$ cat config.mk
export PLATFORM = asap7
export DESIGN_NAME = lcd_ctrl_n
export DESIGN_NICKNAME = d
export VERILOG_FILES = /design/src/rtl/lcd_ctrl_n.sv
export SDC_FILE = /design/constraint.sdc
export NUM_CORES = 1
export LEC_CHECK = 0
export BUFFER_PORTS_ARGS = -buffer_cell BUFx2_ASAP7_75t_R
export CAP_MARGIN = 30
export CELL_PAD_IN_SITES_DETAIL_PLACEMENT = 1
export CELL_PAD_IN_SITES_GLOBAL_PLACEMENT = 1
export CORE_ASPECT_RATIO = 2
export CORE_UTILIZATION = 52
export CORNER = WC
export DETAILED_ROUTE_END_ITERATION = 16
export PLACE_DENSITY = 0.92
export SETUP_SLACK_MARGIN = 10.0
export SLEW_MARGIN = 20
export SYNTH_ARGS = -nofsm -noshare
export SYNTH_HDL_FRONTEND = slang
export SYNTH_SLANG_ARGS = --single-unit
$ cat constraint.sdc
# times in ps, capacitances in fF
create_clock -name clock -period 1610 [get_ports clock]
set_input_delay 241.5 -clock clock [delete_from_list [all_inputs] [get_ports clock]]
set_output_delay 241.5 -clock clock [all_outputs]
set_load 10 [all_outputs]
$ cat src/rtl/lcd_ctrl_n.sv
// HD44780-style LCD write controller: power-on init sequence, configuration
// writes, then single-word writes from a valid/ready request port.
module lcd_ctrl_n #(
    parameter int CLK_FREQ   = 50000000,
    parameter int BUS_WIDTH  = 8,
    parameter int LINES      = 2,
    parameter int T_POWER_US = 15000
) (
    input  logic       clock,
    input  logic       internal_reset_n,
    input  logic [8:0] d_in,
    input  logic       data_valid,
    output logic       data_ready,
    output logic       rs,
    output logic       rw,
    output logic       e,
    output logic [7:0] d,
    output logic       busy_flag,
    output logic       init_done
);

    function automatic int cyc_ns(input longint t_ns);
        longint c;
        c = (t_ns * longint'(CLK_FREQ) + longint'(999999999)) / longint'(1000000000);
        return (c < 1) ? 1 : int'(c);
    endfunction

    function automatic int max2(input int a, input int b);
        return (a > b) ? a : b;
    endfunction

    localparam int CYC_PW   = cyc_ns(longint'(T_POWER_US) * 1000);
    localparam int CYC_SU   = cyc_ns(60);
    localparam int CYC_EN   = cyc_ns(450);
    localparam int CYC_GAP  = max2(cyc_ns(1000), CYC_SU);
    localparam int CYC_4M1  = cyc_ns(4100000);
    localparam int CYC_100U = cyc_ns(100000);
    localparam int CYC_40U  = cyc_ns(40000);
    localparam int CYC_2M   = cyc_ns(2000000);
    localparam int CNT_MAX  = max2(CYC_PW, max2(CYC_4M1, CYC_2M));
    localparam int CNT_W    = $clog2(CNT_MAX + 1);

    // Terminal counts; the power wait also absorbs the partial cycle before
    // the first edge after reset release.
    localparam logic [CNT_W-1:0] L_PW   = CNT_W'(CYC_PW);
    localparam logic [CNT_W-1:0] L_SU   = CNT_W'(CYC_SU - 1);
    localparam logic [CNT_W-1:0] L_EN   = CNT_W'(CYC_EN - 1);
    localparam logic [CNT_W-1:0] L_GAP  = CNT_W'(CYC_GAP - 1);
    localparam logic [CNT_W-1:0] L_4M1  = CNT_W'(CYC_4M1 - 1);
    localparam logic [CNT_W-1:0] L_100U = CNT_W'(CYC_100U - 1);
    localparam logic [CNT_W-1:0] L_40U  = CNT_W'(CYC_40U - 1);
    localparam logic [CNT_W-1:0] L_2M   = CNT_W'(CYC_2M - 1);

    localparam logic       FOUR_BIT = (BUS_WIDTH == 4);
    localparam logic [7:0] FUNC_SET = {3'b001, (BUS_WIDTH == 8), (LINES == 2), 3'b000};
    localparam logic [3:0] LAST_STEP = 4'd8;

    typedef enum logic [2:0] {ST_POWER, ST_SETUP, ST_PULSE, ST_WAIT, ST_IDLE} state_t;

    typedef struct packed {
        logic [7:0]       b;
        logic             nib;
        logic [CNT_W-1:0] term;
    } step_t;

    function automatic step_t step_info(input logic [3:0] idx);
        step_t s;
        s.b    = 8'h30;
        s.nib  = 1'b1;
        s.term = L_100U;
        case (idx)
            4'd0:    s.term = L_4M1;
            4'd3:    s.b = 8'h20;
            4'd4:    begin s.b = FUNC_SET; s.nib = 1'b0; s.term = L_40U; end
            4'd5:    begin s.b = 8'h08;    s.nib = 1'b0; s.term = L_40U; end
            4'd6:    begin s.b = 8'h01;    s.nib = 1'b0; s.term = L_2M;  end
            4'd7:    begin s.b = 8'h06;    s.nib = 1'b0; s.term = L_40U; end
            4'd8:    begin s.b = 8'h0C;    s.nib = 1'b0; s.term = L_40U; end
            default: ;
        endcase
        return s;
    endfunction

    function automatic logic [7:0] bus_val(input logic [7:0] b, input logic low);
        if (!FOUR_BIT) return b;
        return low ? {b[3:0], 4'h0} : {b[7:4], 4'h0};
    endfunction

    state_t           state_q, state_d;
    logic [CNT_W-1:0] cnt_q, cnt_d, term_q, term_d;
    logic [3:0]       step_q, step_d, ld_idx;
    logic [7:0]       byte_q, byte_d, d_q, d_d;
    logic             rs_q, rs_d, e_q, e_d, ready_q, ready_d, init_done_q, init_done_d;
    logic             nib_q, nib_d, low_q, low_d, user_q, user_d, ld_step;
    step_t            info;

    always_comb begin
        state_d     = state_q;
        cnt_d       = cnt_q + CNT_W'(1);
        term_d      = term_q;
        step_d      = step_q;
        byte_d      = byte_q;
        d_d         = d_q;
        rs_d        = rs_q;
        e_d         = 1'b0;
        init_done_d = init_done_q;
        nib_d       = nib_q;
        low_d       = low_q;
        user_d      = user_q;
        ld_step     = 1'b0;
        ld_idx      = 4'd0;

        case (state_q)
            ST_POWER: begin
                if (cnt_q == L_PW) ld_step = 1'b1;
            end
            ST_SETUP: begin
                if (cnt_q == (low_q ? L_GAP : L_SU)) begin
                    state_d = ST_PULSE;
                    cnt_d   = '0;
                    e_d     = 1'b1;
                end
            end
            ST_PULSE: begin
                e_d = 1'b1;
                if (cnt_q == L_EN) begin
                    e_d   = 1'b0;
                    cnt_d = '0;
                    // The low nibble's setup overlaps the inter-nibble e-low gap.
                    if (FOUR_BIT && !nib_q && !low_q) begin
                        low_d   = 1'b1;
                        d_d     = bus_val(byte_q, 1'b1);
                        state_d = ST_SETUP;
                    end else begin
                        state_d = ST_WAIT;
                    end
                end
            end
            ST_WAIT: begin
                if (cnt_q == term_q) begin
                    cnt_d = '0;
                    if (user_q || step_q == LAST_STEP) begin
                        state_d     = ST_IDLE;
                        init_done_d = 1'b1;
                    end else begin
                        ld_step = 1'b1;
                        ld_idx  = (step_q == 4'd2 && !FOUR_BIT) ? 4'd4 : step_q + 4'd1;
                    end
                end
            end
            ST_IDLE: begin
                cnt_d = '0;
                if (data_valid) begin
                    byte_d  = d_in[7:0];
                    rs_d    = d_in[8];
                    user_d  = 1'b1;
                    nib_d   = 1'b0;
                    low_d   = 1'b0;
                    term_d  = (!d_in[8] && d_in[7:2] == 6'd0 && d_in[1:0] != 2'd0) ? L_2M : L_40U;
                    d_d     = bus_val(d_in[7:0], 1'b0);
                    state_d = ST_SETUP;
                end
            end
            default: state_d = ST_POWER;
        endcase

        info = step_info(ld_idx);
        if (ld_step) begin
            step_d  = ld_idx;
            byte_d  = info.b;
            rs_d    = 1'b0;
            nib_d   = FOUR_BIT & info.nib;
            low_d   = 1'b0;
            user_d  = 1'b0;
            term_d  = info.term;
            d_d     = bus_val(info.b, 1'b0);
            cnt_d   = '0;
            state_d = ST_SETUP;
        end

        ready_d = (state_d == ST_IDLE);
    end

    always_ff @(posedge clock or negedge internal_reset_n) begin
        if (!internal_reset_n) begin
            state_q     <= ST_POWER;
            cnt_q       <= '0;
            term_q      <= '0;
            step_q      <= 4'd0;
            byte_q      <= 8'h00;
            d_q         <= 8'h00;
            rs_q        <= 1'b0;
            e_q         <= 1'b0;
            ready_q     <= 1'b0;
            init_done_q <= 1'b0;
            nib_q       <= 1'b0;
            low_q       <= 1'b0;
            user_q      <= 1'b0;
        end else begin
            state_q     <= state_d;
            cnt_q       <= cnt_d;
            term_q      <= term_d;
            step_q      <= step_d;
            byte_q      <= byte_d;
            d_q         <= d_d;
            rs_q        <= rs_d;
            e_q         <= e_d;
            ready_q     <= ready_d;
            init_done_q <= init_done_d;
            nib_q       <= nib_d;
            low_q       <= low_d;
            user_q      <= user_d;
        end
    end

    assign data_ready = ready_q;
    assign busy_flag  = ~ready_q;
    assign rs         = rs_q;
    assign rw         = 1'b0;
    assign e          = e_q;
    assign d          = d_q;
    assign init_done  = init_done_q;

endmodule

$ cat asap7_excerpts/config.mk
# From asap7/config.mk (excerpt)
# A value set with ?= is a default, which the design's own settings replace.
export DONT_USE_CELLS          = *x1p*_ASAP7* *xp*_ASAP7*
export DONT_USE_CELLS          += SDF* ICG*
export MIN_ROUTING_LAYER       ?= M2
export MIN_CLK_ROUTING_LAYER   ?= M4
export MAX_ROUTING_LAYER       ?= M7
$ cat asap7_excerpts/tech.lef
# From asap7/lef/asap7_tech_1x_201209.lef (excerpt)
LAYER M2
  TYPE ROUTING ;
  DIRECTION HORIZONTAL ;
  WIDTH 0.018 ;
  PITCH 0.045 0.036 ;
END M2
LAYER M3
  TYPE ROUTING ;
  DIRECTION VERTICAL ;
  PITCH 0.036 ;
  WIDTH 0.018 ;
END M3
LAYER M4
  TYPE ROUTING ;
  DIRECTION HORIZONTAL ;
  PITCH 0.048 ;
  WIDTH 0.024 ;
END M4
LAYER M5
  TYPE ROUTING ;
  DIRECTION VERTICAL ;
  PITCH 0.048 ;
  WIDTH 0.024 ;
END M5
LAYER M6
  TYPE ROUTING ;
  DIRECTION HORIZONTAL ;
  PITCH 0.064 ;
  WIDTH 0.032 ;
END M6
LAYER M7
  TYPE ROUTING ;
  DIRECTION VERTICAL ;
  PITCH 0.064 ;
  WIDTH 0.032 ;
  TYPE ROUTING ;
  DIRECTION VERTICAL ;
END M7
# From asap7/lef/asap7sc7p5t_28_R_1x_220121a.lef (excerpt)
SITE asap7sc7p5t
  CLASS CORE ;
  SIZE 0.054 BY 0.270 ;
END asap7sc7p5t
$ cat asap7_excerpts/setRC.tcl
# From asap7/setRC.tcl (excerpt)
# kohm/um and fF/um, for estimates until the routed wires are extracted.
set_layer_rc -layer M2 -resistance 4.62311E-02 -capacitance 1.84542E-01
set_layer_rc -layer M3 -resistance 3.63251E-02 -capacitance 1.53955E-01
set_layer_rc -layer M4 -resistance 2.03083E-02 -capacitance 1.89434E-01
set_layer_rc -layer M5 -resistance 1.93005E-02 -capacitance 1.71593E-01
set_layer_rc -layer M6 -resistance 1.18619E-02 -capacitance 1.76146E-01
set_layer_rc -layer M7 -resistance 1.25311E-02 -capacitance 1.47030E-01
set_wire_rc -signal -resistance 3.23151E-02 -capacitance 1.73323E-01
set_wire_rc -clock -resistance 5.13971E-02 -capacitance 1.44549E-01
$ cat asap7_excerpts/cells.lib
/* Excerpt of the cell library that the flow read, with its values unchanged. Cells: for some kinds
   of gate, the type with the most instances after synthesis (run 1). Some cells of the worst setup
   path after layout (run 1) are included. Delay tables are given for some arcs of that path, cut to
   the rows and columns near its slews and loads. Of an arc's conditions, only those that set its
   delay on the path are kept. All files have the units and conditions of the first. Other cells,
   attributes and tables are omitted. */
/* asap7/lib/NLDM/asap7sc7p5t_AO_RVT_SS_nldm_211120.lib.gz */
library (asap7sc7p5t_AO_RVT_SS_nldm_211120) {
  delay_model : table_lookup;
  capacitive_load_unit (1,ff);
  leakage_power_unit : "1pW";
  time_unit : "1ps";
  voltage_unit : "1V";
  input_threshold_pct_fall : 50;
  input_threshold_pct_rise : 50;
  nom_temperature : 100;
  nom_voltage : 0.63;
  output_threshold_pct_fall : 50;
  output_threshold_pct_rise : 50;
  slew_lower_threshold_pct_fall : 10;
  slew_lower_threshold_pct_rise : 10;
  slew_upper_threshold_pct_fall : 90;
  slew_upper_threshold_pct_rise : 90;
  operating_conditions (PVT_0P63V_100C) {
    process : 1;
    temperature : 100;
    voltage : 0.63;
  }
  cell (AO21x1_ASAP7_75t_R) {
    area : 0.08748;
    leakage_power () {
      value : 1595.57;
    }
    pin (Y) {
      direction : output;
      function : "(A1 * A2) + (B)";
      max_capacitance : 46.08;
    }
    pin (A1) {
      direction : input;
      capacitance : 0.514506;
    }
    pin (A2) {
      direction : input;
      capacitance : 0.528252;
    }
    pin (B) {
      direction : input;
      capacitance : 0.529141;
    }
  }
}
/* asap7/lib/NLDM/asap7sc7p5t_INVBUF_RVT_SS_nldm_220122.lib.gz */
library (asap7sc7p5t_INVBUF_RVT_SS_nldm_211120) {
  cell (INVx1_ASAP7_75t_R) {
    area : 0.04374;
    leakage_power () {
      value : 707.158;
    }
    pin (Y) {
      direction : output;
      function : "!A";
      max_capacitance : 46.08;
    }
    pin (A) {
      direction : input;
      capacitance : 0.578766;
    }
  }
}
/* asap7/lib/NLDM/asap7sc7p5t_SEQ_RVT_SS_nldm_220123.lib */
library (asap7sc7p5t_SEQ_RVT_SS_nldm_220123) {
  lu_table_template (delay_template_7x7) {
    variable_1 : input_net_transition;
    variable_2 : total_output_net_capacitance;
  }
  cell (DFFASRHQNx1_ASAP7_75t_R) {
    area : 0.37908;
    leakage_power () {
      value : 4004.39;
    }
    pin (QN) {
      direction : output;
      function : "IQN";
      max_capacitance : 46.08;
      timing () {
        related_pin : "CLK";
        timing_sense : non_unate;
        timing_type : rising_edge;
        cell_fall (delay_template_7x7) {
          index_1 ("40, 80");
          index_2 ("5.76, 11.52");
          values ( \
            "136.878, 169.595", \
            "147.952, 180.674" \
          );
        }
      }
    }
    pin (CLK) {
      direction : input;
      capacitance : 0.433982;
    }
    pin (D) {
      direction : input;
      capacitance : 0.527811;
    }
    pin (RESETN) {
      direction : input;
      capacitance : 0.704025;
    }
    pin (SETN) {
      direction : input;
      capacitance : 1.02641;
    }
    ff (IQN,IQNN) {
      clear : "!SETN";
      clocked_on : "CLK";
      next_state : "!D";
      preset : "!RESETN";
    }
  }
}
/* asap7/lib/NLDM/asap7sc7p5t_SIMPLE_RVT_SS_nldm_211120.lib.gz */
library (asap7sc7p5t_SIMPLE_RVT_SS_nldm_211120) {
  lu_table_template (delay_template_7x7_x1) {
    variable_1 : input_net_transition;
    variable_2 : total_output_net_capacitance;
  }
  cell (AND2x4_ASAP7_75t_R) {
    area : 0.1458;
    pin (Y) {
      direction : output;
      function : "(A * B)";
      max_capacitance : 184.32;
      timing () {
        related_pin : "B";
        timing_sense : positive_unate;
        timing_type : combinational;
        cell_rise (delay_template_7x7_x1) {
          index_1 ("20, 40, 80");
          index_2 ("2.88, 5.76, 11.52");
          values ( \
            "31.7077, 37.3114, 47.2811", \
            "37.8685, 43.4613, 53.421", \
            "46.6679, 52.425, 62.5623" \
          );
        }
      }
    }
    pin (A) {
      direction : input;
      capacitance : 0.952813;
    }
    pin (B) {
      direction : input;
      capacitance : 0.914873;
    }
  }
  cell (AND3x1_ASAP7_75t_R) {
    area : 0.08748;
    leakage_power () {
      value : 1507.8;
    }
    pin (Y) {
      direction : output;
      function : "(A * B * C)";
      max_capacitance : 46.08;
    }
    pin (A) {
      direction : input;
      capacitance : 0.548668;
    }
    pin (B) {
      direction : input;
      capacitance : 0.511133;
    }
    pin (C) {
      direction : input;
      capacitance : 0.510343;
    }
  }
  cell (NAND2x1_ASAP7_75t_R) {
    area : 0.08748;
    leakage_power () {
      value : 1019.9;
    }
    pin (Y) {
      direction : output;
      function : "(!A) + (!B)";
      max_capacitance : 46.08;
    }
    pin (A) {
      direction : input;
      capacitance : 0.924899;
    }
    pin (B) {
      direction : input;
      capacitance : 0.924444;
    }
  }
  cell (OR3x1_ASAP7_75t_R) {
    area : 0.08748;
    pin (Y) {
      direction : output;
      function : "(A) + (B) + (C)";
      max_capacitance : 46.08;
      timing () {
        related_pin : "B";
        timing_sense : positive_unate;
        timing_type : combinational;
        cell_fall (delay_template_7x7_x1) {
          index_1 ("20, 40, 80");
          index_2 ("1.44, 2.88, 5.76");
          values ( \
            "51.1394, 60.1678, 75.676", \
            "55.5064, 64.4964, 80.0209", \
            "63.2275, 72.5394, 88.192" \
          );
        }
      }
      timing () {
        related_pin : "C";
        timing_sense : positive_unate;
        timing_type : combinational;
        cell_fall (delay_template_7x7_x1) {
          index_1 ("40, 80");
          index_2 ("1.44, 2.88, 5.76");
          values ( \
            "55.4759, 64.4735, 79.9924", \
            "61.5917, 70.8082, 86.4769" \
          );
        }
      }
    }
    pin (A) {
      direction : input;
      capacitance : 0.549179;
    }
    pin (B) {
      direction : input;
      capacitance : 0.510903;
    }
    pin (C) {
      direction : input;
      capacitance : 0.511424;
    }
  }
  cell (OR5x1_ASAP7_75t_R) {
    area : 0.11664;
    pin (Y) {
      direction : output;
      function : "(A) + (B) + (C) + (D) + (E)";
      max_capacitance : 46.08;
      timing () {
        related_pin : "E";
        timing_sense : positive_unate;
        timing_type : combinational;
        cell_fall (delay_template_7x7_x1) {
          index_1 ("40, 80, 160");
          index_2 ("2.88, 5.76");
          values ( \
            "95.0801, 113.129", \
            "100.183, 118.266", \
            "107.078, 125.597" \
          );
        }
      }
    }
    pin (A) {
      direction : input;
      capacitance : 0.483058;
    }
    pin (B) {
      direction : input;
      capacitance : 0.434739;
    }
    pin (C) {
      direction : input;
      capacitance : 0.433194;
    }
    pin (D) {
      direction : input;
      capacitance : 0.434474;
    }
    pin (E) {
      direction : input;
      capacitance : 0.47167;
    }
  }
  cell (XNOR2x1_ASAP7_75t_R) {
    area : 0.17496;
    pin (Y) {
      direction : output;
      function : "(A * B) + (!A * !B)";
      max_capacitance : 46.08;
      timing () {
        related_pin : "B";
        timing_sense : negative_unate;
        timing_type : combinational;
        when : "!A";
        cell_rise (delay_template_7x7_x1) {
          index_1 ("20, 40, 80");
          index_2 ("0.72, 1.44");
          values ( \
            "18.6137, 23.3377", \
            "22.6811, 28.1263", \
            "28.1517, 34.8393" \
          );
        }
      }
    }
    pin (A) {
      direction : input;
      capacitance : 1.3931;
    }
    pin (B) {
      direction : input;
      capacitance : 1.40192;
    }
  }
}
Word-level counts from Yosys, hierarchy flattened. Index checks and enable logic that the tools add are counted.

Register bits after elaboration: 61. Latch bits: 0. Bits in writable memories: 0. Memory bits (read-only): 0. Input bits: 12. Output and inout port bits: 14. Word-level logic and storage cells: 86. Memories kept: 0.

Add/subtract/negate cells: 2. Multipliers: 0. Divide/modulo/power cells: 0. $lt $le $gt $ge: 0. Equal/unequal tests: 17. Shift operators: 0. Mux-type cells: 42. Bitwise gates (word level): 1. Reduce and logical (&&, ||, !) cells: 13.

Operators with widths (number): 2-to-1 mux 20 bit (7); case mux 20 bit (4 select lines) (1); case mux 18 bit (3 select lines) (1); case mux 6 bit (6 select lines) (1); 2-to-1 mux 8 bit (3); adder 20 x 1 -> 20 bit (second input constant) (1); == test 20 bit (1); == test 20 bit (second input constant) (1); == test 20 x 5 -> 1 bit (second input constant) (1); == test 20 x 6 -> 1 bit (1); 2-to-1 mux 3 bit (6); 2-to-1 mux 17 bit (1); == test 4 x 3 -> 1 bit (second input constant) (4); 2-to-1 mux 4 bit (4); case mux 3 bit (5 select lines) (1); 2-to-1 mux 1 bit (14); == test 4 x 2 -> 1 bit (second input constant) (2); == test 4 bit (second input constant) (2); == test 3 x 2 -> 1 bit (second input constant) (2); == test 3 bit (second input constant) (2); logical NOT 6 bit (1); 2-to-1 mux 6 bit (1); nonzero test 2 bit (3); adder 4 x 1 -> 4 bit (second input constant) (1); other kinds (11) (13).

Depth between registers and ports, before layout. Gate-level depths: netlist (run 1).

Depth after elaboration: 9. Mapped depth: 10. Gate-level depth less buffers: 7.

Least setup slack after synthesis (run 1). No wires, ideal clock.

Path kind: register to register. Start: reg cnt_q[2]. End: reg cnt_q[15]. Setup time: 33.0 ps. Arrival time: 572.8 ps. Required time: 1577.0 ps. Path slack: 1004.2 ps. Cell stages (with the launch flop): 10. Buffers on the path: 2. Clock period less this slack: 605.8 ps. Cells stage by stage: DFFASRHQNx1 BUFx4f OR5x1 OR5x1 OR3x1 OR3x1 OR2x2 NAND2x1 OA211x2 BUFx3.

Word-level cells in the longest chain between the ends: 4. Elaborated cells between the ends (all ways): 13. Classes of those cells: add/sub: 1; eq/ne: 4; mux: 8.

Ends and longest elaborated chain: from (decl) (RTL line 90) `logic [CNT_W-1:0] cnt_q, cnt_d, term_q, term_d;`; from (signal assigned) (RTL line 201) `cnt_q <= cnt_d;`; adder 20 x 1 -> 20 bit, or another cell as far along (RTL line 99) `cnt_d = cnt_q + CNT_W'(1);`; 2-to-1 mux 20 bit, or another cell as far along (RTL line 140) `if (cnt_q == term_q) begin`; case mux 20 bit (4 select lines) or case mux 1 bit (2 select lines) (tied branches) (RTL line 113) `case (state_q)`; 2-to-1 mux 20 bit (*) (RTL line 168) `if (ld_step) begin`; net cnt_d[15] (RTL line 90).

Mark *: on every way through the listed nets, which the timed path passes. The rest lies on a longest branch. A chain may end at the register's enable or synchronous reset.

Worst setup path in the final report (run 1).
Start: reg cnt_q[2]. End: reg cnt_q[19].

The elaborated chain is that of the path after synthesis.

Cells and area after synthesis (run 1), for the excerpt's cell types.
Instances and area: DFFASRHQNx1 (number 48, total area 18.196 um2); INVx1 (number 36, total area 1.575 um2); AND3x1 (number 30, total area 2.624 um2); NAND2x1 (number 25, total area 2.187 um2); AO21x1 (number 16, total area 1.400 um2); OR3x1 (number 15, total area 1.312 um2); OR5x1 (number 4, total area 0.467 um2); XNOR2x1 (number 1, total area 0.175 um2); AND2x4 (number 1, total area 0.146 um2); types not in the excerpt (27) (number 143, total area 15.703 um2); total (number 319, total area 43.784 um2).

Cell delays on the worst setup path of the routed design (run 1). Extracted parasitics: loads include the wires, and delays are computed at the effective capacitance, not at the whole load.

Path kind: register to register. Clock arrival at the launching flip-flop: 84.1 ps.

Arcs: DFFASRHQNx1 (pins CLK -> QN, edge in and out rise -> fall, input wire delay 0.0 ps, input slew 40.3 ps, fanout 10, output load 7.16 fF, arc delay 144.4 ps); OR5x1 (pins E -> Y, edge in and out fall -> fall, input wire delay 0.9 ps, input slew 103.4 ps, fanout 5, output load 4.18 fF, arc delay 110.1 ps); OR5x1 (pins E -> Y, edge in and out fall -> fall, input wire delay 0.7 ps, input slew 65.2 ps, fanout 4, output load 3.30 fF, arc delay 100.8 ps); OR3x1 (pins C -> Y, edge in and out fall -> fall, input wire delay 0.3 ps, input slew 54.8 ps, fanout 7, output load 5.11 fF, arc delay 78.6 ps); OR3x1 (pins B -> Y, edge in and out fall -> fall, input wire delay 0.5 ps, input slew 65.3 ps, fanout 4, output load 2.86 fF, arc delay 69.3 ps); OR3x1 (pins C -> Y, edge in and out fall -> fall, input wire delay 0.3 ps, input slew 42.1 ps, fanout 2, output load 2.30 fF, arc delay 61.1 ps); XNOR2x1 (pins B -> Y, edge in and out fall -> rise, input wire delay 0.2 ps, input slew 36.8 ps, fanout 1, output load 1.12 fF, arc delay 25.0 ps); AND2x4 (pins B -> Y, edge in and out rise -> rise, input wire delay 0.1 ps, input slew 36.5 ps, fanout 1, output load 0.69 fF, arc delay 32.5 ps).

Arrival time: 708.9 ps. Required time: 1668.0 ps. Path slack: 959.1 ps.

==> key figures, run 1 <==
Logic synthesis
  – Yosys top cell area share: 41.6%
  – Synth top cells by count: 48 x DFFASRHQNx1, 36 x INVx1, 30 x AND3x1
  – Mapped Cells: 319
  – Yosys top cell by area: DFFASRHQNx1
  – Main area contributors after synthesis: DFFASRHQNx1 42%, AND3x1 6.0%, NAND2x1 5.0%, INVx1 3.6%, AO21x1 3.2%
  – Count leader, synth: DFFASRHQNx1
  – Synth Area per Inst: 0.137 um2
  – Synth Flop Type: DFFASRHQNx1
  – Synthesized flop and latch total: 48
  – Distinct cells, synth: 36
  – Ys async rst share: 100%
  – Total of warnings raised by yosys: 1
  – Synthesized area: 43.8 um2
  – Register area share after synthesis: 41.6%

Timing
  – Achievable clock frequency: 1540 MHz
  – Max-slew violations: 0
  – Final worst slack: 959 ps
  – Fin. Hold Viols: 0
  – Slew margin rel.: 38.6%
  – Clock Skew: 7.10 ps
  – Actual slew at the worst max-slew pin: 197 ps
  – RSZ-0062 raised after global routing: no
  – Crit path time final: 651 ps
  – Fin crit share: 40.4%
  – Setup violators final: 0
  – Setup TNS: 0 ps
  – Fin Hold WS: 82.9 ps

Worst setup path
  – CP endpoint kind: register
  – Delay of the slowest cell on the worst path: 144 ps
  – CP Class: reg -> reg
  – Most used cell along the critical path: OR3x1
  – Critical path arrival: 709 ps
  – CP startpoint kind: register
  – Worst-path maximum fanout: 10
  – WP data required: 1668 ps
  – Crit-path leading delay family: simple AND/OR/NAND/NOR gates
  – CP Cell Sequence: OR5x1 > OR5x1 > OR3x1 > OR3x1 > OR3x1 > XNOR2x1 > AND2x4
  – CP Buf/Inv Count: 0
  – Slowest library cell on the worst path: DFFASRHQNx1

CTS
  – Clk buf depth: 2
  – Reg clk slew, reported paths: 44 ps
  – Clock sinks: 48
  – H-tree levels: 2
  – CTS root buffer: BUFx4
  – Post-cts sizing count: 0
  – Worst-Skew Late Latency: 86 ps
  – Hold buffers post-CTS: 0
  – CTS Buf Count: 5
  – # Post-CTS Setup Buffers: 0
  – CTS tree: done

Floorplan
  – Die Height: 15.0 um
  – # IOs: 26
  – Core Region: 81.5 um2
  – Initial Utilization: 53.7%
  – Die Width: 8.49 um
  – Die Area: 127 um2
  – Row count: 47

GRT
  – Vias in the first global route: 3142
  – Overall Global Routing Usage: 9.91%
  – GRT overflow: 0
  – First-pass GRT wire length: 1540 um
  – Largest net degree at the start of global routing: 27

Detailed routing
  – Drt via density: 6.66
  – DR DRC count: 0
  – Antenna Nets Post-Route: 0
  – DRT Pass-1 Iters: 3
  – WL final: 976 um
  – Avg WL per Cell: 2.05 um
  – Initial DRC count: 46
  – Vias: 3163

Placement
  – Routability Congestion: 0.552
  – Placed Instances: 467
  – Port bufs: 24
  – DP HPWL: 798 um
  – Dpl ws: 966 ps

Hold path
  – Worst hold path class: reg -> reg

Cells and area
  – Area Overhead vs Synth: 13.7%
  – Layout fillers: 637
  – Share of cells above drive strength 1: 24.9%
  – Number of inserted diodes: 0
  – Final Instance Count excl. Fillers: 475
  – Nets: 392

Pwr
  – VDD IR max: 0.280 mV
  – Total power: 0.0349 mW
  – Pleak: 578 nW
  – PD cells: 700 mW/mm2

Job
  – Max-Cap Viols: 0

Run status
  – Status: completed
==> flip-flops by register name, summed over array words and instances (netlist names), 2 cells and up <==
name     flops
cnt_q       20
term_q       9
d            8
step_q       4
state_q      2
==> cell type report <==
class	count	area (um2)	area share [%]
clock buffers	5	0.510	1.02
clock inverters	3	0.277	0.556
inverters	36	1.57	3.16
multi-input cells	215	22.5	45.2
flip-flops and latches	48	18.2	36.5
well taps	94	2.74	5.51
tie cells	49	2.14	4.30
repair buffers	25	1.82	3.66
==> stage by stage <==
step | utilization (%) | instance area [um2]
after floorplan | - | 45.8
after global placement | 60.1 | 49.0
after detailed placement | 60.1 | 49.0
after CTS | 61.1 | 49.8
after global routing | 61.1 | 49.8
final | 61.1 | 49.8
==> cell usage in the layout, fill, tap and decap left out, types with 4 or more instances in the layout <==
master	count
XOR2x2	4
OAI21x1	7
DFFASRHQNx1	48
OR4x1	5
NAND2x1	25
BUFx2	25
OA31x2	4
OR2x2	13
OR5x1	4
AND4x1	10
AND3x1	30
OAI22x1	4
AND5x1	8
BUFx4	5
AO21x1	16
XNOR2x2	4
INVx1	36
AND2x2	14
TIEHIx1	48
NOR2x1	11
OA21x2	10
OA211x2	8
OR3x1	15
AOI21x1	9
==> power by group <==
group | internal [mW] | total [mW] | leakage [nW] | switching [mW]
Combinational | 0.000341 | 0.00237 | 459 | 0.00157
Sequential | 0.0176 | 0.0177 | 106 | 0
Clock | 0.00528 | 0.0148 | 12.8 | 0.00949
Total | 0.0232 | 0.0349 | 578 | 0.0111
==> layer usage <==
metal / vias to the layer above / GRT usage [%] / wire length, um
M7: - / 0 / 0
M6: 0 / 0 / 0
M5: 0 / 3.59 / 41
M4: 32 / 1.90 / 52
M3: 159 / 25.6 / 619
M2: 1785 / 15.7 / 263
M1: 1187 / - / -
==> final timing paths <==
path | start | cells after the start | end | slack [ps]
worst min register to register | d[1] | 1 | d[1] | 83
worst max-delay path | cnt_q[2] | 7 | cnt_q[19] | 959
max in group asynchronous | internal_reset_n | 2 | term_q[16] | 1257
worst min-delay path | d[1] | 1 | d[1] | 83
worst max register to register | cnt_q[2] | 7 | cnt_q[19] | 959
min in group asynchronous | internal_reset_n | 1 | init_done | 175
==> cell families after synthesis <==
| logic type | Yosys count | synth area share, % |
|---|---|---|
| AO/OA/AOI/OAI | 67 | 18.4 |
| AND/OR/NAND/NOR | 139 | 29.7 |
| flip-flops | 48 | 41.6 |
| other | 2 | 0.200 |
| XOR/XNOR | 9 | 3.33 |
| buffers and inverters | 54 | 6.79 |
==> worst register-to-register path, delay by kind of cell (launching register included) <==
kind | cells | stage delay (ps)
xor+xnor | 1 | 25
simple gates | 6 | 455
flops | 1 | 144
Note: power is estimated with default switching activity, not from simulation.
==> run 2, diff against run 1 <==
--- a/config.mk
+++ b/config.mk
@@ -10,10 +10,10 @@
 export CELL_PAD_IN_SITES_DETAIL_PLACEMENT = 1
 export CELL_PAD_IN_SITES_GLOBAL_PLACEMENT = 1
 export CORE_ASPECT_RATIO = 2
-export CORE_UTILIZATION = 52
+export CORE_UTILIZATION = 49
 export CORNER = WC
 export DETAILED_ROUTE_END_ITERATION = 16
-export PLACE_DENSITY = 0.92
+export PLACE_DENSITY = 0.88
 export SETUP_SLACK_MARGIN = 10.0
 export SLEW_MARGIN = 20
 export SYNTH_ARGS = -nofsm -noshare
==> constraint.sdc (replaced) <==
# times in ps, capacitances in fF
create_clock -name clock -period 610 [get_ports clock]
set_input_delay 91.5 -clock clock [delete_from_list [all_inputs] [get_ports clock]]
set_output_delay 91.5 -clock clock [all_outputs]
set_load 10 [all_outputs]
==> key figures, run 2 (same netlist as run 1, synthesis figures left out) <==
CTS
  – Reg clk slew, reported paths: 40 ps (-4 ps)
  – Clk buf depth: 2 (unchanged)
  – H-tree levels: 2 (unchanged)
  – Clock sinks: 48 (unchanged)
  – CTS Buf Count: 5 (unchanged)
  – Post-cts sizing count: 0 (unchanged)
  – # Post-CTS Setup Buffers: 0 (unchanged)
  – CTS root buffer: BUFx4
  – Hold buffers post-CTS: 0 (unchanged)
  – CTS tree: done
  – Worst-Skew Late Latency: 85 ps (-2 ps)

Timing
  – Crit path time final: 578 ps (-73.4 ps)
  – Setup TNS: 0 ps (unchanged)
  – Fin crit share: 94.7% (+54 points)
  – Actual slew at the worst max-slew pin: 170 ps (-26.3 ps)
  – Max-slew violations: 0 (unchanged)
  – Clock Skew: 7.06 ps (-0.0378 ps)
  – RSZ-0062 raised after global routing: no
  – Setup violators final: 0 (unchanged)
  – Slew margin rel.: 46.8% (+8.2 points)
  – Fin. Hold Viols: 0 (unchanged)
  – Achievable clock frequency: 1730 MHz (+13%)

Placement
  – Placed standard-cell area: 50.7 um2 (+3.5%)
  – Placed Instances: 493 (+5.6%)
  – Routability Congestion: 0.590 (+7.0%)
  – DP HPWL: 864 um (+8.3%)
  – Port bufs: 24 (unchanged)

Cells and area
  – Largest Register: cnt_q
  – Layout fillers: 683 (+7.2%)
  – Storage cell area: 18.2 um2 (unchanged)
  – Most frequent cells in the layout: 48 x DFFASRHQNx1, 48 x TIEHIx1, 47 x BUFx2
  – Area Overhead vs Synth: 17.8%
  – Finished layout cell area: 51.6 um2 (+3.6%)
  – Final Instance Count excl. Fillers: 501 (+5.5%)
  – Largest register FFs: 20 (unchanged)
  – Nets: 414 (+5.6%)
  – Share of cells above drive strength 1: 29.0% (+4.1 points)
  – Multi-input gate area: 22.5 um2 (unchanged)
  – Number of inserted diodes: 0 (unchanged)
  – Final Util: 58.7% (-2.3 points)

GRT
  – First-pass GRT wire length: 1620 um (+5.3%)
  – Overall Global Routing Usage: 9.91% (about the same)
  – GRT overflow: 0 (unchanged)
  – Largest net degree at the start of global routing: 26 (-3.7%)
  – Vias in the first global route: 3289 (+4.7%)

Detailed routing
  – Initial DRC count: 41 (-11%)
  – M4 wire length: 49 um (-5.8%)
  – Antenna Nets Post-Route: 0 (unchanged)
  – Vias: 3284 (+3.8%)
  – M2 Wirelength: 274 um (+4.2%)
  – Top sig layer: M5
  – DRT Pass-1 Iters: 4 (+1)
  – M3 WL: 666 um (+7.6%)
  – Avg WL per Cell: 2.08 um (+1.3%)
  – WL final: 1040 um (+6.9%)
  – Drt via density: 6.55 (-1.6%)
  – DR DRC count: 0 (unchanged)

Worst setup path
  – Most used cell along the critical path: OA211x2
  – CP Class: reg -> reg
  – CP Buf/Inv Count: 1 (+1)
  – CP Cell Sequence: XNOR2x2 > OA21x2 > OA211x2 > NAND2x1 > OR4x1 > OA211x2 > BUFx3 > AND3x1
  – CP endpoint kind: register
  – WP data required: 666 ps (-1002 ps)
  – CP startpoint kind: register
  – Worst-path maximum fanout: 12 (+2)
  – Worst R2R End: cnt_q[3]
  – R2R depth: 8 (+1)
  – Crit-path leading delay family: compound AO/OA/AOI/OAI gates
  – Worst r2r src: cnt_q[16]
  – Delay of the slowest cell on the worst path: 132 ps (-13 ps)
  – Critical path arrival: 633 ps (-76 ps)
  – Reg2Reg Setup Slack: 32 ps (-927 ps)
  – Slowest library cell on the worst path: DFFASRHQNx1

Floorplan
  – # IOs: 26 (unchanged)
  – Core Region: 87.9 um2 (+7.8%)
  – Row count: 49 (+4.3%)
  – Die Area: 133 um2 (+5.0%)
  – Initial Utilization: 49.8% (-3.9 points)
  – Die Height: 15.4 um (+2.6%)
  – Die Width: 8.68 um (+2.3%)

Run status
  – Status: completed

Pwr
  – Pleak: 618 nW (+7.0%)
  – PD cells: 1820 mW/mm2 (+160%)
  – VDD IR max: 0.927 mV (+230%)

Job
  – Max-Cap Viols: 0 (unchanged)

Hold path
  – Worst hold path class: in -> async
[run 2: final cells by class]
cell class              instances  share of cell area, %
tie cells                      49                   4.15
clock buffers                   7                   1.53
multi-input cells             215                   43.7
clock inverters                 1                  0.141
inverters                      36                   3.05
flip-flops and latches         48                   35.3
repair buffers                 47                   6.67
well taps                      98                   5.54
[run 2: metrics by stage]
stage	hold slack [ps]	power (mW)	setup WS, ps
CTS	29.3	0.0943	32.1
finish	29.2	0.0938	32.5
floorplan	63.3	0.0508	9.25
global route	27.6	0.0967	20.0
detailed placement	85.1	0.0535	39.1
global placement	82.5	0.0535	45.4
[run 2: where the power goes]
group / switching, mW / internal (mW)
Sequential: 0 / 0.0465
Combinational: 0.00413 / 0.000899
Clock: 0.0229 / 0.0188
[run 2: worst reg2reg max path: stages, from the launching register on]
cell and delay, ps:
DFFASRHQNx1 132, XNOR2x2 70, OA21x2 27, OA211x2 59, NAND2x1 44, OR4x1 49
OA211x2 73, BUFx3 54, AND3x1 42
[run 2: worst max-delay path by stage]
| stage | start | end | slack, ps | cells past startpoint |
|---|---|---|---|---|
| 2_1_floorplan | cnt_q[1] | cnt_q[15] | 9 | 9 |
| 3_3_place_gp | cnt_q[15] | cnt_q[1] | 45 | 8 |
| 3_5_place_dp | cnt_q[16] | cnt_q[4] | 39 | 8 |
| 4_1_cts | cnt_q[16] | cnt_q[4] | 32 | 8 |
| 5_1_grt | cnt_q[15] | cnt_q[5] | 20 | 8 |
| 6_report | cnt_q[16] | cnt_q[3] | 32 | 8 |
[run 2: per-layer routing]
| metal | vias up | track usage (%) |
|---|---|---|
| M1 | 1231 | - |
| M2 | 1854 | 14.7 |
| M3 | 161 | 26.7 |
| M4 | 38 | 1.41 |
| M5 | 0 | 4.24 |
| M6 | 0 | 0 |
| M7 | - | 0 |
==> run 3, diff against run 2 <==
--- a/config.mk
+++ b/config.mk
@@ -7,10 +7,10 @@
 export LEC_CHECK = 0
 export BUFFER_PORTS_ARGS = -buffer_cell BUFx2_ASAP7_75t_R
 export CAP_MARGIN = 30
-export CELL_PAD_IN_SITES_DETAIL_PLACEMENT = 1
-export CELL_PAD_IN_SITES_GLOBAL_PLACEMENT = 1
+export CELL_PAD_IN_SITES_DETAIL_PLACEMENT = 0
+export CELL_PAD_IN_SITES_GLOBAL_PLACEMENT = 2
 export CORE_ASPECT_RATIO = 2
-export CORE_UTILIZATION = 49
+export CORE_UTILIZATION = 41
 export CORNER = WC
 export DETAILED_ROUTE_END_ITERATION = 16
 export PLACE_DENSITY = 0.88
==> key figures, run 3 (same netlist as run 1, synthesis figures left out) <==
Floorplan
  – Die Area: 155 um2 (+16%)
  – Die Width: 9.31 um (+7.2%)
  – # IOs: 26 (unchanged)
  – Row count: 53 (+8.2%)
  – Initial Utilization: 42.3% (-7.5 points)
  – Die Height: 16.6 um (+8.1%)
  – Core Region: 104 um2 (+18%)

Pwr
  – Pleak: 625 nW (+1.1%)
  – Comb pwr share: 5.9% (about the same)
  – Psw: 0.0272 mW (+0.54%)
  – Sw frac: 28.9% (+0.099 points)
  – VDD IR max: 1.03 mV (+11%)
  – Reg power frac: 49.6% (about the same)
  – Internal power: 0.0662 mW (about the same)
  – PD cells: 1800 mW/mm2 (-0.71%)
  – Clk pwr share: 44.6% (+0.2 points)

Detailed routing
  – Vias: 3234 (-1.5%)
  – WL final: 1000 um (-4.1%)
  – M2 Wirelength: 282 um (+2.9%)
  – Initial DRC count: 89 (+120%)
  – Antenna Nets Post-Route: 0 (unchanged)
  – DR DRC count: 0 (unchanged)
  – Drt via density: 6.33 (-3.4%)
  – Avg WL per Cell: 1.96 um (-6.0%)
  – M3 WL: 632 um (-5.1%)
  – M4 wire length: 44 um (-10%)
  – DRT Pass-1 Iters: 4 (unchanged)

GRT
  – Largest net degree at the start of global routing: 39 (+50%)
  – Overall Global Routing Usage: 8.07% (-1.8 points)
  – Vias in the first global route: 3152 (-4.2%)
  – First-pass GRT wire length: 1560 um (-3.9%)
  – GRT overflow: 0 (unchanged)

CTS
  – CTS root buffer: BUFx4
  – Reg clk slew, reported paths: 39 ps (about the same)
  – Clk buf depth: 2 (unchanged)
  – H-tree levels: 2 (unchanged)
  – Worst-Skew Late Latency: 84 ps (about the same)
  – Clock sinks: 48 (unchanged)
  – Post-cts sizing count: 0 (unchanged)
  – CTS tree: done
  – Hold buffers post-CTS: 0 (unchanged)
  – # Post-CTS Setup Buffers: 0 (unchanged)
  – CTS Buf Count: 5 (unchanged)

Worst setup path
  – Delay of the slowest cell on the worst path: 139 ps (+7 ps)
  – CP startpoint kind: register
  – Crit-path leading delay family: simple AND/OR/NAND/NOR gates
  – R2R depth: 7 (-1)
  – Worst R2R End: cnt_q[19]
  – CP startpoint: cnt_q[0]
  – Critical path arrival: 625 ps (-9 ps)
  – Slowest library cell on the worst path: DFFASRHQNx1
  – CP Buf/Inv Count: 0 (-1)
  – Most used cell along the critical path: OR3x1
  – WP data required: 669 ps (+4 ps)
  – CP endpoint kind: register
  – CP Cell Sequence: OR5x1 > OR5x1 > OR3x1 > OR3x1 > OR3x1 > XNOR2x1 > AND2x4
  – Worst-path maximum fanout: 8 (-4)
  – CP Class: reg -> reg
  – Reg2Reg Setup Slack: 45 ps (+12 ps)
  – Worst r2r src: cnt_q[0]

Cells and area
  – Nets: 416 (+0.48%)
  – Layout fillers: 569 (-17%)
  – Final Instance Count excl. Fillers: 511 (+2.0%)
  – Share of cells above drive strength 1: 29.4% (+0.35 points)
  – Largest register FFs: 20 (unchanged)
  – Largest Register: cnt_q
  – Number of inserted diodes: 0 (unchanged)
  – Area Overhead vs Synth: 18.9%
  – Most frequent cells in the layout: 48 x DFFASRHQNx1, 48 x TIEHIx1, 47 x BUFx2

Placement
  – Routability Congestion: 0.576 (-2.5%)
  – Dpl ws: 46.6 ps (+7.49 ps)
  – DP HPWL: 814 um (-5.9%)
  – Placed Instances: 503 (+2.0%)
  – Port bufs: 24 (unchanged)

Timing
  – Actual slew at the worst max-slew pin: 176 ps (+5.35 ps)
  – Setup violators final: 0 (unchanged)
  – Clock Skew: 6.06 ps (-1.01 ps)
  – Fin crit share: 92.7% (-2.0 points)
  – Max-slew violations: 0 (unchanged)
  – Fin. Hold Viols: 0 (unchanged)
  – Fin Hold WS: 28.1 ps (-1.09 ps)
  – Slew margin rel.: 45.1% (-1.7 points)
  – Achievable clock frequency: 1770 MHz (+2.2%)
  – Setup TNS: 0 ps (unchanged)
  – Crit path time final: 565 ps (-12.3 ps)
  – RSZ-0062 raised after global routing: no
  – Final worst slack: 44.8 ps (+12.3 ps)

Job
  – Max-Cap Viols: 0 (unchanged)

Run status
  – Status: completed

Hold path
  – Worst hold path class: in -> async
-- run 3: changes by cell type in the layout (fill, tap and decap cells not counted), sizes merged --
cell / change
BUF: +2
-- run 3: worst max-delay path by stage --
stage	to	cells past startpoint
after floorplan	cnt_q[15]	9
after global placement	cnt_q[5]	8
after detailed placement	cnt_q[5]	8
after CTS	cnt_q[13]	8
after global routing	cnt_q[8]	8
final	cnt_q[19]	7
-- run 3: cell type report --
| class | count | area [um2] | share of cell area (%) |
|---|---|---|---|
| sequential | 48 | 18.2 | 34.9 |
| timing repair buffer | 49 | 3.67 | 7.06 |
| clock buffer | 7 | 0.787 | 1.51 |
| tie | 49 | 2.14 | 4.12 |
| clock inverter | 1 | 0.0729 | 0.140 |
| multi-input combinational | 215 | 22.5 | 43.3 |
| tap | 106 | 3.09 | 5.94 |
| inverter | 36 | 1.57 | 3.02 |
-- run 3: layer usage --
metal  vias up  part of all wire (%)  global-route usage (%)
M3         146                    63                    21.3
M6           0                     0                       0
M5           0                   4.0                    2.76
M1        1235                     -                       -
M7           -                     0                       0
M2        1818                    28                    12.7
M4          35                   4.4                    1.35
-- run 3: power groups by stage --
stage	sequential [mW]	combinational (mW)	clock, mW
detailed placement	0.0481	0.00542	0
floorplan	0.0481	0.00264	0
CTS	0.0466	0.00542	0.0426
global route	0.0465	0.00590	0.0452
global placement	0.0481	0.00541	0
finish	0.0466	0.00550	0.0419
-- run 3: worst register-to-register path: stages, from the launching register on --
cell,delay (ps)
DFFASRHQNx1,139
OR5x1,85
OR5x1,81
OR3x1,59
OR3x1,63
OR3x1,60
XNOR2x1,24
AND2x4,31
-- run 3: metrics by stage --
step	utilization (%)	power (mW)	area (um2)
5_1_grt	50.3	0.0976	52.1
3_3_place_gp	49.4	0.0535	51.2
3_5_place_dp	49.4	0.0536	51.2
2_1_floorplan	-	0.0508	45.9
4_1_cts	50.3	0.0947	52.1
6_report	50.3	0.0940	52.1
